`src/rtl/risc_v_pkg.sv`:
```
// Shared definitions for the RISC-V core: fetch FSM states, instruction
// geometry and the base opcodes used by the control unit.
package risc_v_pkg;

  localparam int INSTR_BYTES = 4;

  typedef enum logic [1:0] {
    FETCH = 2'b00,
    WAIT  = 2'b01,
    HOLD  = 2'b10
  } fetch_state_t;

  localparam logic [6:0] OPCODE_LUI    = 7'b0110111;
  localparam logic [6:0] OPCODE_AUIPC  = 7'b0010111;
  localparam logic [6:0] OPCODE_JAL    = 7'b1101111;
  localparam logic [6:0] OPCODE_JALR   = 7'b1100111;
  localparam logic [6:0] OPCODE_BRANCH = 7'b1100011;
  localparam logic [6:0] OPCODE_LOAD   = 7'b0000011;
  localparam logic [6:0] OPCODE_STORE  = 7'b0100011;
  localparam logic [6:0] OPCODE_OP_IMM = 7'b0010011;
  localparam logic [6:0] OPCODE_OP     = 7'b0110011;
  localparam logic [6:0] OPCODE_SYSTEM = 7'b1110011;

endpackage

```
`src/rtl/instruction_fetch_pc_reg.sv`:
```
// Program counter register: load on redirect, step by one instruction,
// and keep the two low bits at zero so every address is word aligned.
module pc_reg
  import risc_v_pkg::*;
#(
  parameter int                    WORDSIZE = 64,
  parameter logic [WORDSIZE-1:0]   RESET_PC = '0
) (
  input  logic                clk,
  input  logic                rst_n,
  input  logic                load_en,
  input  logic [WORDSIZE-1:0] load_pc,
  input  logic                inc_en,
  output logic [WORDSIZE-1:0] pc
);

  localparam logic [WORDSIZE-1:0] ALIGN_MASK = ~WORDSIZE'(3);
  localparam logic [WORDSIZE-1:0] STEP       = WORDSIZE'(INSTR_BYTES);

  // Redirect load wins over increment; increment wraps modulo 2^WORDSIZE.
  always_ff @(posedge clk or negedge rst_n) begin
    if (!rst_n) begin
      pc <= RESET_PC & ALIGN_MASK;
    end else if (load_en) begin
      pc <= load_pc & ALIGN_MASK;
    end else if (inc_en) begin
      pc <= pc + STEP;
    end
  end

endmodule

```
`src/rtl/instruction_fetch.sv`:
```
// Fetch stage: issues one instruction-memory request at a time, presents the
// returned word with its PC to decode, and flushes on redirects.
module instruction_fetch
  import risc_v_pkg::*;
#(
  parameter int                  WORDSIZE         = 64,
  parameter int                  INSTRUCTION_SIZE = 32,
  parameter logic [WORDSIZE-1:0] RESET_PC         = '0
) (
  input  logic                        clk,
  input  logic                        rst_n,
  input  logic                        redirect_en,
  input  logic [WORDSIZE-1:0]         redirect_pc,
  output logic                        imem_req,
  output logic [WORDSIZE-1:0]         imem_addr,
  input  logic                        imem_gnt,
  input  logic                        imem_rvalid,
  input  logic [INSTRUCTION_SIZE-1:0] imem_rdata,
  output logic [INSTRUCTION_SIZE-1:0] instruction,
  output logic [WORDSIZE-1:0]         if_pc,
  output logic                        if_valid,
  input  logic                        if_ready
);

  fetch_state_t                state, state_next;
  logic                        kill, kill_next;
  logic                        hold_valid, hold_valid_next;
  logic [INSTRUCTION_SIZE-1:0] instruction_next;
  logic [WORDSIZE-1:0]         if_pc_next;
  logic                        pc_load, pc_inc;
  logic [WORDSIZE-1:0]         pc;

  pc_reg #(
    .WORDSIZE (WORDSIZE),
    .RESET_PC (RESET_PC)
  ) u_pc_reg (
    .clk     (clk),
    .rst_n   (rst_n),
    .load_en (pc_load),
    .load_pc (redirect_pc),
    .inc_en  (pc_inc),
    .pc      (pc)
  );

  assign imem_req  = (state == FETCH) & ~redirect_en;
  assign imem_addr = pc;
  assign if_valid  = hold_valid & ~redirect_en;

  // State and presentation registers; the PC itself lives in pc_reg.
  always_ff @(posedge clk or negedge rst_n) begin
    if (!rst_n) begin
      state       <= FETCH;
      kill        <= 1'b0;
      instruction <= '0;
      if_pc       <= '0;
      hold_valid  <= 1'b0;
    end else begin
      state       <= state_next;
      kill        <= kill_next;
      instruction <= instruction_next;
      if_pc       <= if_pc_next;
      hold_valid  <= hold_valid_next;
    end
  end

  // Next-state logic: request, wait for (or flush) the response, then hold for decode.
  always_comb begin
    state_next       = state;
    kill_next        = kill;
    hold_valid_next  = hold_valid;
    instruction_next = instruction;
    if_pc_next       = if_pc;
    pc_load          = 1'b0;
    pc_inc           = 1'b0;
    case (state)
      FETCH: begin
        if (redirect_en) begin
          pc_load = 1'b1;
        end else if (imem_gnt) begin
          state_next = WAIT;
        end
      end
      WAIT: begin
        if (imem_rvalid) begin
          if (kill || redirect_en) begin
            kill_next  = 1'b0;
            pc_load    = redirect_en;
            state_next = FETCH;
          end else begin
            instruction_next = imem_rdata;
            if_pc_next       = pc;
            hold_valid_next  = 1'b1;
            pc_inc           = 1'b1;
            state_next       = HOLD;
          end
        end else if (redirect_en) begin
          pc_load   = 1'b1;
          kill_next = 1'b1;
        end
      end
      HOLD: begin
        if (redirect_en) begin
          hold_valid_next = 1'b0;
          pc_load         = 1'b1;
          state_next      = FETCH;
        end else if (if_valid && if_ready) begin
          hold_valid_next = 1'b0;
          state_next      = FETCH;
        end
      end
      default: begin
        state_next = FETCH;
      end
    endcase
  end

endmodule

```
`config.mk`:
```
export PLATFORM = asap7
export DESIGN_NAME = instruction_fetch
export DESIGN_NICKNAME = d
export VERILOG_FILES = /design/src/rtl/risc_v_pkg.sv /design/src/rtl/instruction_fetch_pc_reg.sv /design/src/rtl/instruction_fetch.sv
export SDC_FILE = /design/constraint.sdc
export NUM_CORES = 1
export LEC_CHECK = 0
export ABC_AREA = 1
export BUFFER_PORTS_ARGS = -buffer_cell BUFx3_ASAP7_75t_R
export CORE_MARGIN = 0.75
export CORE_UTILIZATION = 48
export CORNER = TC
export DETAILED_ROUTE_END_ITERATION = 10
export PLACE_DENSITY = 0.73
export SLEW_MARGIN = 20
export SYNTH_ARGS = -nofsm -noshare
export SYNTH_HDL_FRONTEND = slang
export SYNTH_SLANG_ARGS = --single-unit
```
`constraint.sdc`:
```
# times in ps, capacitances in fF
create_clock -name clk -period 690 [get_ports clk]
set_input_delay 138 -clock clk [delete_from_list [all_inputs] [get_ports clk]]
set_output_delay 138 -clock clk [all_outputs]
set_load 5 [all_outputs]
```
==> results of run 1 <==
cells in the final DEF, fill, tap and decap left out, drive strengths merged, types with 5 or more instances in the layout:
cell type,n
DFFASRHQN,160
INV,192
OA21,5
NAND2,126
XOR2,11
OAI21,76
NOR2,189
TIEHI,160
AO21,120
AND3,7
AND2,67
BUF,282
AOI21,10
NAND3,8
AOI22,43
CKINVDC,6
OAI22,5
final timing paths:
| path | start | to | slack, ps | depth (start not counted) |
|---|---|---|---|---|
| max | redirect_en | u_pc_reg.pc[13]$_DFFE_PN0P_ | 289 | 8 |
| min in group asynchronous | rst_n | if_pc[45]$_DFFE_PN0P_ | 68 | 1 |
| max reg2reg | state[1]$_DFFE_PN0P_ | u_pc_reg.pc[13]$_DFFE_PN0P_ | 297 | 7 |
| min reg2reg | hold_valid$_DFFE_PN0P_ | hold_valid$_DFFE_PN0P_ | 66 | 1 |
| max in group asynchronous | rst_n | u_pc_reg.pc[34]$_DFFE_PN0P_ | 436 | 2 |
| min | hold_valid$_DFFE_PN0P_ | hold_valid$_DFFE_PN0P_ | 66 | 1 |
routing by layer:
metal	vias up	track usage, %	wire length (um)
M3	686	23.27	1602
M2	5912	27.89	1257
M1	3989	-	-
M6	0	0	0
M7	-	0	0
M5	0	3.467	166
M4	170	3.887	380
final cells by class:
| cell class | instances | area share [%] |
|---|---|---|
| tap | 126 | 2.064 |
| sequential | 160 | 34.06 |
| clock buffer | 19 | 2.047 |
| timing repair buffer | 263 | 13.27 |
| multi-input combinational | 685 | 38.41 |
| clock inverter | 13 | 1.507 |
| tie | 164 | 4.029 |
| inverter | 185 | 4.610 |
synthesized netlist by cell type:
cell | number | area [sq um]
XOR2x1 | 3 | 0.5249
OA21x2 | 5 | 0.5103
XOR2x2 | 8 | 1.283
AO32x1 | 1 | 0.1166
AND4x1 | 2 | 0.2041
BUFx6f | 1 | 0.1458
NOR3x1 | 1 | 0.1604
NOR2x2 | 7 | 1.021
OR2x2 | 4 | 0.3499
NAND2x1 | 118 | 10.32
AND3x1 | 7 | 0.6124
AOI21x1 | 10 | 1.166
INVx2 | 4 | 0.2333
OAI21x1 | 76 | 8.865
DFFASRHQNx1 | 160 | 60.65
OA211x2 | 2 | 0.2333
AOI211x1 | 2 | 0.3499
AND2x2 | 66 | 5.774
NAND2x2 | 8 | 1.166
AO221x1 | 2 | 0.2916
INVx1 | 180 | 7.873
NAND3x2 | 1 | 0.2916
NOR2x1 | 182 | 15.92
BUFx4f | 8 | 0.9331
AND2x4 | 1 | 0.1458
INVx4 | 1 | 0.08748
AO21x1 | 120 | 10.50
AOI221x1 | 1 | 0.2041
AOI22x1 | 43 | 6.269
BUFx2 | 33 | 2.406
TIEHIx1 | 1 | 0.04374
OR3x1 | 3 | 0.2624
NAND3x1 | 7 | 1.123
TIELOx1 | 1 | 0.04374
OAI22x1 | 5 | 0.7290
BUFx3 | 19 | 1.662
power by group:
part	leakage [nW]	switching (W)	internal, W
Combinational	86.9	0.000354	0.000245
Sequential	26.9	0.0000548	0.000375
Clock	7.20	0.000125	0.000121
metrics by stage:
stage / hold slack, ps / setup WS (ps) / instance area (sq um) / instances / power, W
final: 65.51 / 289.4 / 178.1 / 1615 / 0.001275
after global routing: 61.74 / 274.1 / 178.1 / 1615 / 0.001315
after CTS: 65.27 / 280.3 / 177.6 / 1614 / 0.001279
after detailed placement: 65.74 / 195.9 / 171.3 / 1582 / 0.001035
after global placement: 66.18 / 203.0 / 171.3 / 1582 / 0.001029
after floorplan: 62.88 / 342.7 / 149.6 / 1255 / 0.0008451
critical path, cell delays in order:
cell and delay (ps):
BUFx3 15, INVx1 22, AO21x1 35, BUFx3 47
AND2x4 74, INVx4 66, OA21x2 34, AO21x1 19
cell families after synthesis:
kind of cell,after synthesis,share of synthesized area (%)
AOI/OAI and AO/OA,267,20.52
xor gates and xnor gates,11,1.269
buffers and inverters,246,9.363
DFF,160,42.57
other,2,0.06140
and+or+nand+nor,407,26.22
==> results.md, run 1 <==
* Cell Area, Synth at 142.5 sq um
* Area of the multi-input gates at 68.39 sq um
* Post-DR vias/cell at 6.661
* Core footprint at 292.1 sq um
* Max H-tree Level at 4
* Seq cells post-synth at 160
* Initial cell density of the core at 48.78%
* Antenna violation net count after detailed routing at 0
* Setup-failing EPs final at 0
* Final Util at 60.96%
* Clock Latency Late Sink at 88 ps
* Routability Congestion at 0.6048
* CTS Buf Count at 17
* WP data required at 751 ps
* Vias in the first global route at 9908
* Area delta synth->final at 24.97%
* Startpoint Class: input pin
* Slew @ Worst Pin at 225.3 ps
* Maxcap violations at 0
* Via count of the routed design at 10760
* Netlist cell types at 36
* Cells after synthesis at 1093
* Max Clk Rate at 2496 MHz
* Total negative slack at 0 ps
* Routed len/inst at 2.108 um
* Max-slew headroom at 29.60%
* Register area share after synthesis at 42.57%
* Sequential cell area at 60.65 sq um
* CTS Root Cell: BUFx4
* Rows at 63
* Crit path arrival time at 462 ps
* Total congestion overflow at 0
* Antenna diodes at 0
* Worst Hold Class: reg2reg
* Post-CTS setup buffer count at 0
* Final worst-path cycle share at 58.06%
* Worst clock skew at 6.519 ps
* Die Y at 18.73 um
* Clock sinks at 160
* Total die area at 350.7 sq um
* First-iteration detailed-routing DRC count at 203
* Worst vdd ir at 3377 uV
* Endpoint type of the worst setup path: register
* Post-layout minimum cycle time at 400.6 ps
* CTS tree: built
* DP Wirelength at 2.535 mm
* Largest net degree at the start of global routing at 148
* Layout fillers at 1631
* Resized cells post-CTS at 0
* Setup CP Type: in2reg
* Unrepaired setup endpoints after global routing: false
* Outcome: finished, final reports clean
* Max-slew violations at 0
* Avg Cell Area, Syn at 0.1304 sq um
* Residual DRC at 0
* Lkg Pwr at 121.0 nW
* Gr usage total at 11.88%
* Nets@finish at 1578
* First-pass GRT wire length at 5.192 mm
* Power density cells at 7163 mW/mm^2
* Share of cells above drive strength 1 at 27.00%
* CTS Buffer Depth at 2
* Hold Vio Cnt, Final at 0
* Top Ports at 264
* Drt total wl at 3.405 mm
* Die Wd at 18.73 um
* Crit Path Max Fanout at 51
* Clock-pin slew on the worst setup and hold paths at 20 ps
* PortBufs at 257
* Synth Warn # at 1
* DR pass1 iterations at 4
* Post-CTS Hold Buffers at 0
No activity file was read; power rests on OpenSTA's default activity.
==> inputs of run 2 (changes only) <==
Clock period 690 ps to 405 ps, I/O delays scaled along.
==> run 2 against run 1 <==
Effect of this change: critical path depth unchanged; design area increased by 0.38%; flip-flop and latch count unchanged; largest power group unchanged; non-clock buffer count increased by 13; worst setup slack got worse by 240 ps; clock-buffer cell count decreased by 1; sequential power increased by 70%; first-iteration DRC count increased by 41%; sequential share of layout area decreased by 0.13 points; global-route usage decreased by 0.075 points; die area unchanged; largest cell class unchanged; clock power increased by 70%.
==> results.md, run 2 (synthesized netlist as in run 1, its figures left out) <==
* Clock sinks at 160 (unchanged)
* Post-CTS setup buffer count at 0 (unchanged)
* CTS Buf Count at 17 (unchanged)
* Outcome: finished, final reports clean (unchanged)
* Commonest non-fill, non-tap cells in the layout: BUFx3, NOR2x1, INVx1, DFFASRHQNx1, TIEHIx1 (unchanged)
* PortBufs at 257 (unchanged)
* FF-to-FF setup slack at 46 ps (was 297 ps)
* Core footprint at 292.1 sq um (unchanged)
* Die Wd at 18.73 um (unchanged)
* Rows at 63 (unchanged)
* Max H-tree Level at 4 (unchanged)
* Largest net degree at the start of global routing at 75 (was 148)
* Share of cells above drive strength 1 at 27.63% (was 27.00%)
* First-iteration detailed-routing DRC count at 287 (was 203)
* Reg2Reg Depth at 8 (was 7)
* Top Ports at 264 (unchanged)
* Max-slew headroom at 36.85% (was 29.60%)
* Endpoint type of the worst setup path: register (unchanged)
* Startpoint Class: register (was input pin)
* Unrepaired setup endpoints after global routing: false (unchanged)
* Setup CP Type: reg2reg (was in2reg)
* Crit path arrival time at 425 ps (was 462 ps)
* Power density cells at 12170 mW/mm^2 (was 7163 mW/mm^2)
* Via count of the routed design at 10710 (was 10760)
* Antenna diodes at 0 (unchanged)
* Vias in the first global route at 9989 (was 9908)
* Reg2reg start: state[0]$_DFFE_PN0P_ (was state[1]$_DFFE_PN0P_)
* Hold Vio Cnt, Final at 0 (unchanged)
* Setup-failing EPs final at 0 (unchanged)
* Residual DRC at 0 (unchanged)
* DR pass1 iterations at 4 (unchanged)
* Gr usage total at 11.80% (was 11.88%)
* Clock Latency Late Sink at 89 ps (was 88 ps)
* Final worst-path cycle share at 88.59%
* Slew @ Worst Pin at 202.1 ps (was 225.3 ps)
* CTS Root Cell: BUFx4 (unchanged)
* Worst clock skew at 10.23 ps (was 6.519 ps)
* First-pass GRT wire length at 5.168 mm (was 5.192 mm)
* Drt total wl at 3.382 mm (was 3.405 mm)
* Routed len/inst at 2.077 um (was 2.108 um)
* Post-CTS Hold Buffers at 0 (unchanged)
* Antenna violation net count after detailed routing at 0 (unchanged)
* Lkg Pwr at 122.2 nW (was 121.0 nW)
* Area delta synth->final at 25.45% (was 24.97%)
* Total die area at 350.7 sq um (unchanged)
* Crit Path Max Fanout at 74 (was 51)
* Most common cell after layout, fill and taps aside: BUFx3 (unchanged)
* Max Clk Rate at 2787 MHz
* Worst Hold Class: in2async (was reg2reg)
* Resized cells post-CTS at 0 (unchanged)
* Total congestion overflow at 0 (unchanged)
* Worst R2R End: instruction[7]$_DFFE_PN0P_ (was u_pc_reg.pc[13]$_DFFE_PN0P_)
* Total power draw at 0.002175 W (was 0.001275 W)
* Nets@finish at 1591 (was 1578)
* Post-DR vias/cell at 6.577 (was 6.661)
* Max-slew violations at 0 (unchanged)
* DP Wirelength at 2.648 mm (was 2.535 mm)
* Clock-pin slew on the worst setup and hold paths at 19 ps (was 20 ps)
* WP data required at 471 ps (was 751 ps)
* Total negative slack at 0 ps (unchanged)
* Maxcap violations at 0 (unchanged)
* Die Y at 18.73 um (unchanged)
* Post-layout minimum cycle time at 358.8 ps
* CTS tree: built (unchanged)
* Worst vdd ir at 5642 uV (was 3377 uV)
* CTS Buffer Depth at 2 (unchanged)
* Routability Congestion at 0.6100 (was 0.6048)
* Initial cell density of the core at 48.78% (unchanged)
## run 2: cell types whose count changed in the layout (fill, tap and decap cells not counted), moves of 2 or more
cell | before | now
INVx3 | 3 | 1
CKINVDCx5p33 | 4 | 2
BUFx3 | 258 | 267
INVx6 | 0 | 2
INVx4 | 1 | 4
INVx5 | 4 | 1
INVx8 | 1 | 4
BUFx6f | 2 | 7
## run 2: worst max-delay path by stage
stage,startpoint,endpoint,slack [ps],depth (start not counted)
floorplan,u_pc_reg.pc[2]$_DFFE_PN0P_,u_pc_reg.pc[44]$_DFFE_PN0P_,115,8
global placement,redirect_en,u_pc_reg.pc[13]$_DFFE_PN0P_,55,7
detailed placement,redirect_en,u_pc_reg.pc[13]$_DFFE_PN0P_,53,7
CTS,state[0]$_DFFE_PN0P_,instruction[29]$_DFFE_PN0P_,72,7
global route,state[0]$_DFFE_PN0P_,instruction[9]$_DFFE_PN0P_,44,8
finish,state[0]$_DFFE_PN0P_,instruction[7]$_DFFE_PN0P_,46,8
## run 2: critical path: stages (launching register included)
cell and delay, ps:
DFFASRHQNx1 73, INVx2 14, NAND2x1 19, NOR2x1 27
NAND3x2 31, BUFx3 30, BUFx10 28, AND2x2 44
AO21x1 17
## run 2: per-layer routing
metal / GRT usage [%] / routed length, um / vias up
M1: - / - / 4015
M2: 27.71 / 1229 / 5769
M3: 23.68 / 1615 / 761
M4: 3.422 / 389 / 162
M5: 3.171 / 148 / 0
M6: 0 / 0 / 0
M7: 0 / 0 / -
## run 2: power by group
| part | total, W | internal (W) | switching, W |
|---|---|---|---|
| Combinational | 0.00103 | 0.000421 | 0.000606 |
| Clock | 0.000420 | 0.000201 | 0.000219 |
| Sequential | 0.000729 | 0.000638 | 0.0000911 |
## run 2: final cells by class
cell class	count	area [sq um]
Sequential cell	160	60.65
Clock inverter	14	2.493
Inverter	185	8.209
Multi-Input combinational cell	685	68.39
Fill cell	1655	113.4
Timing Repair Buffer	276	24.70
Clock buffer	18	3.441
Tap cell	126	3.674
Tie cell	164	7.173
## run 2: metrics by stage
step	util (%)	worst slack [ps]	hold slack, ps	area, sq um	cells
2_1_floorplan	-	115.4	59.84	149.6	1255
3_3_place_gp	59.16	54.76	66.21	172.8	1596
6_report	61.19	46.20	7.284	178.7	1628
3_5_place_dp	59.16	53.27	66.40	172.8	1596
5_1_grt	61.19	44.14	4.740	178.7	1628
4_1_cts	61.19	72.19	6.246	178.7	1628
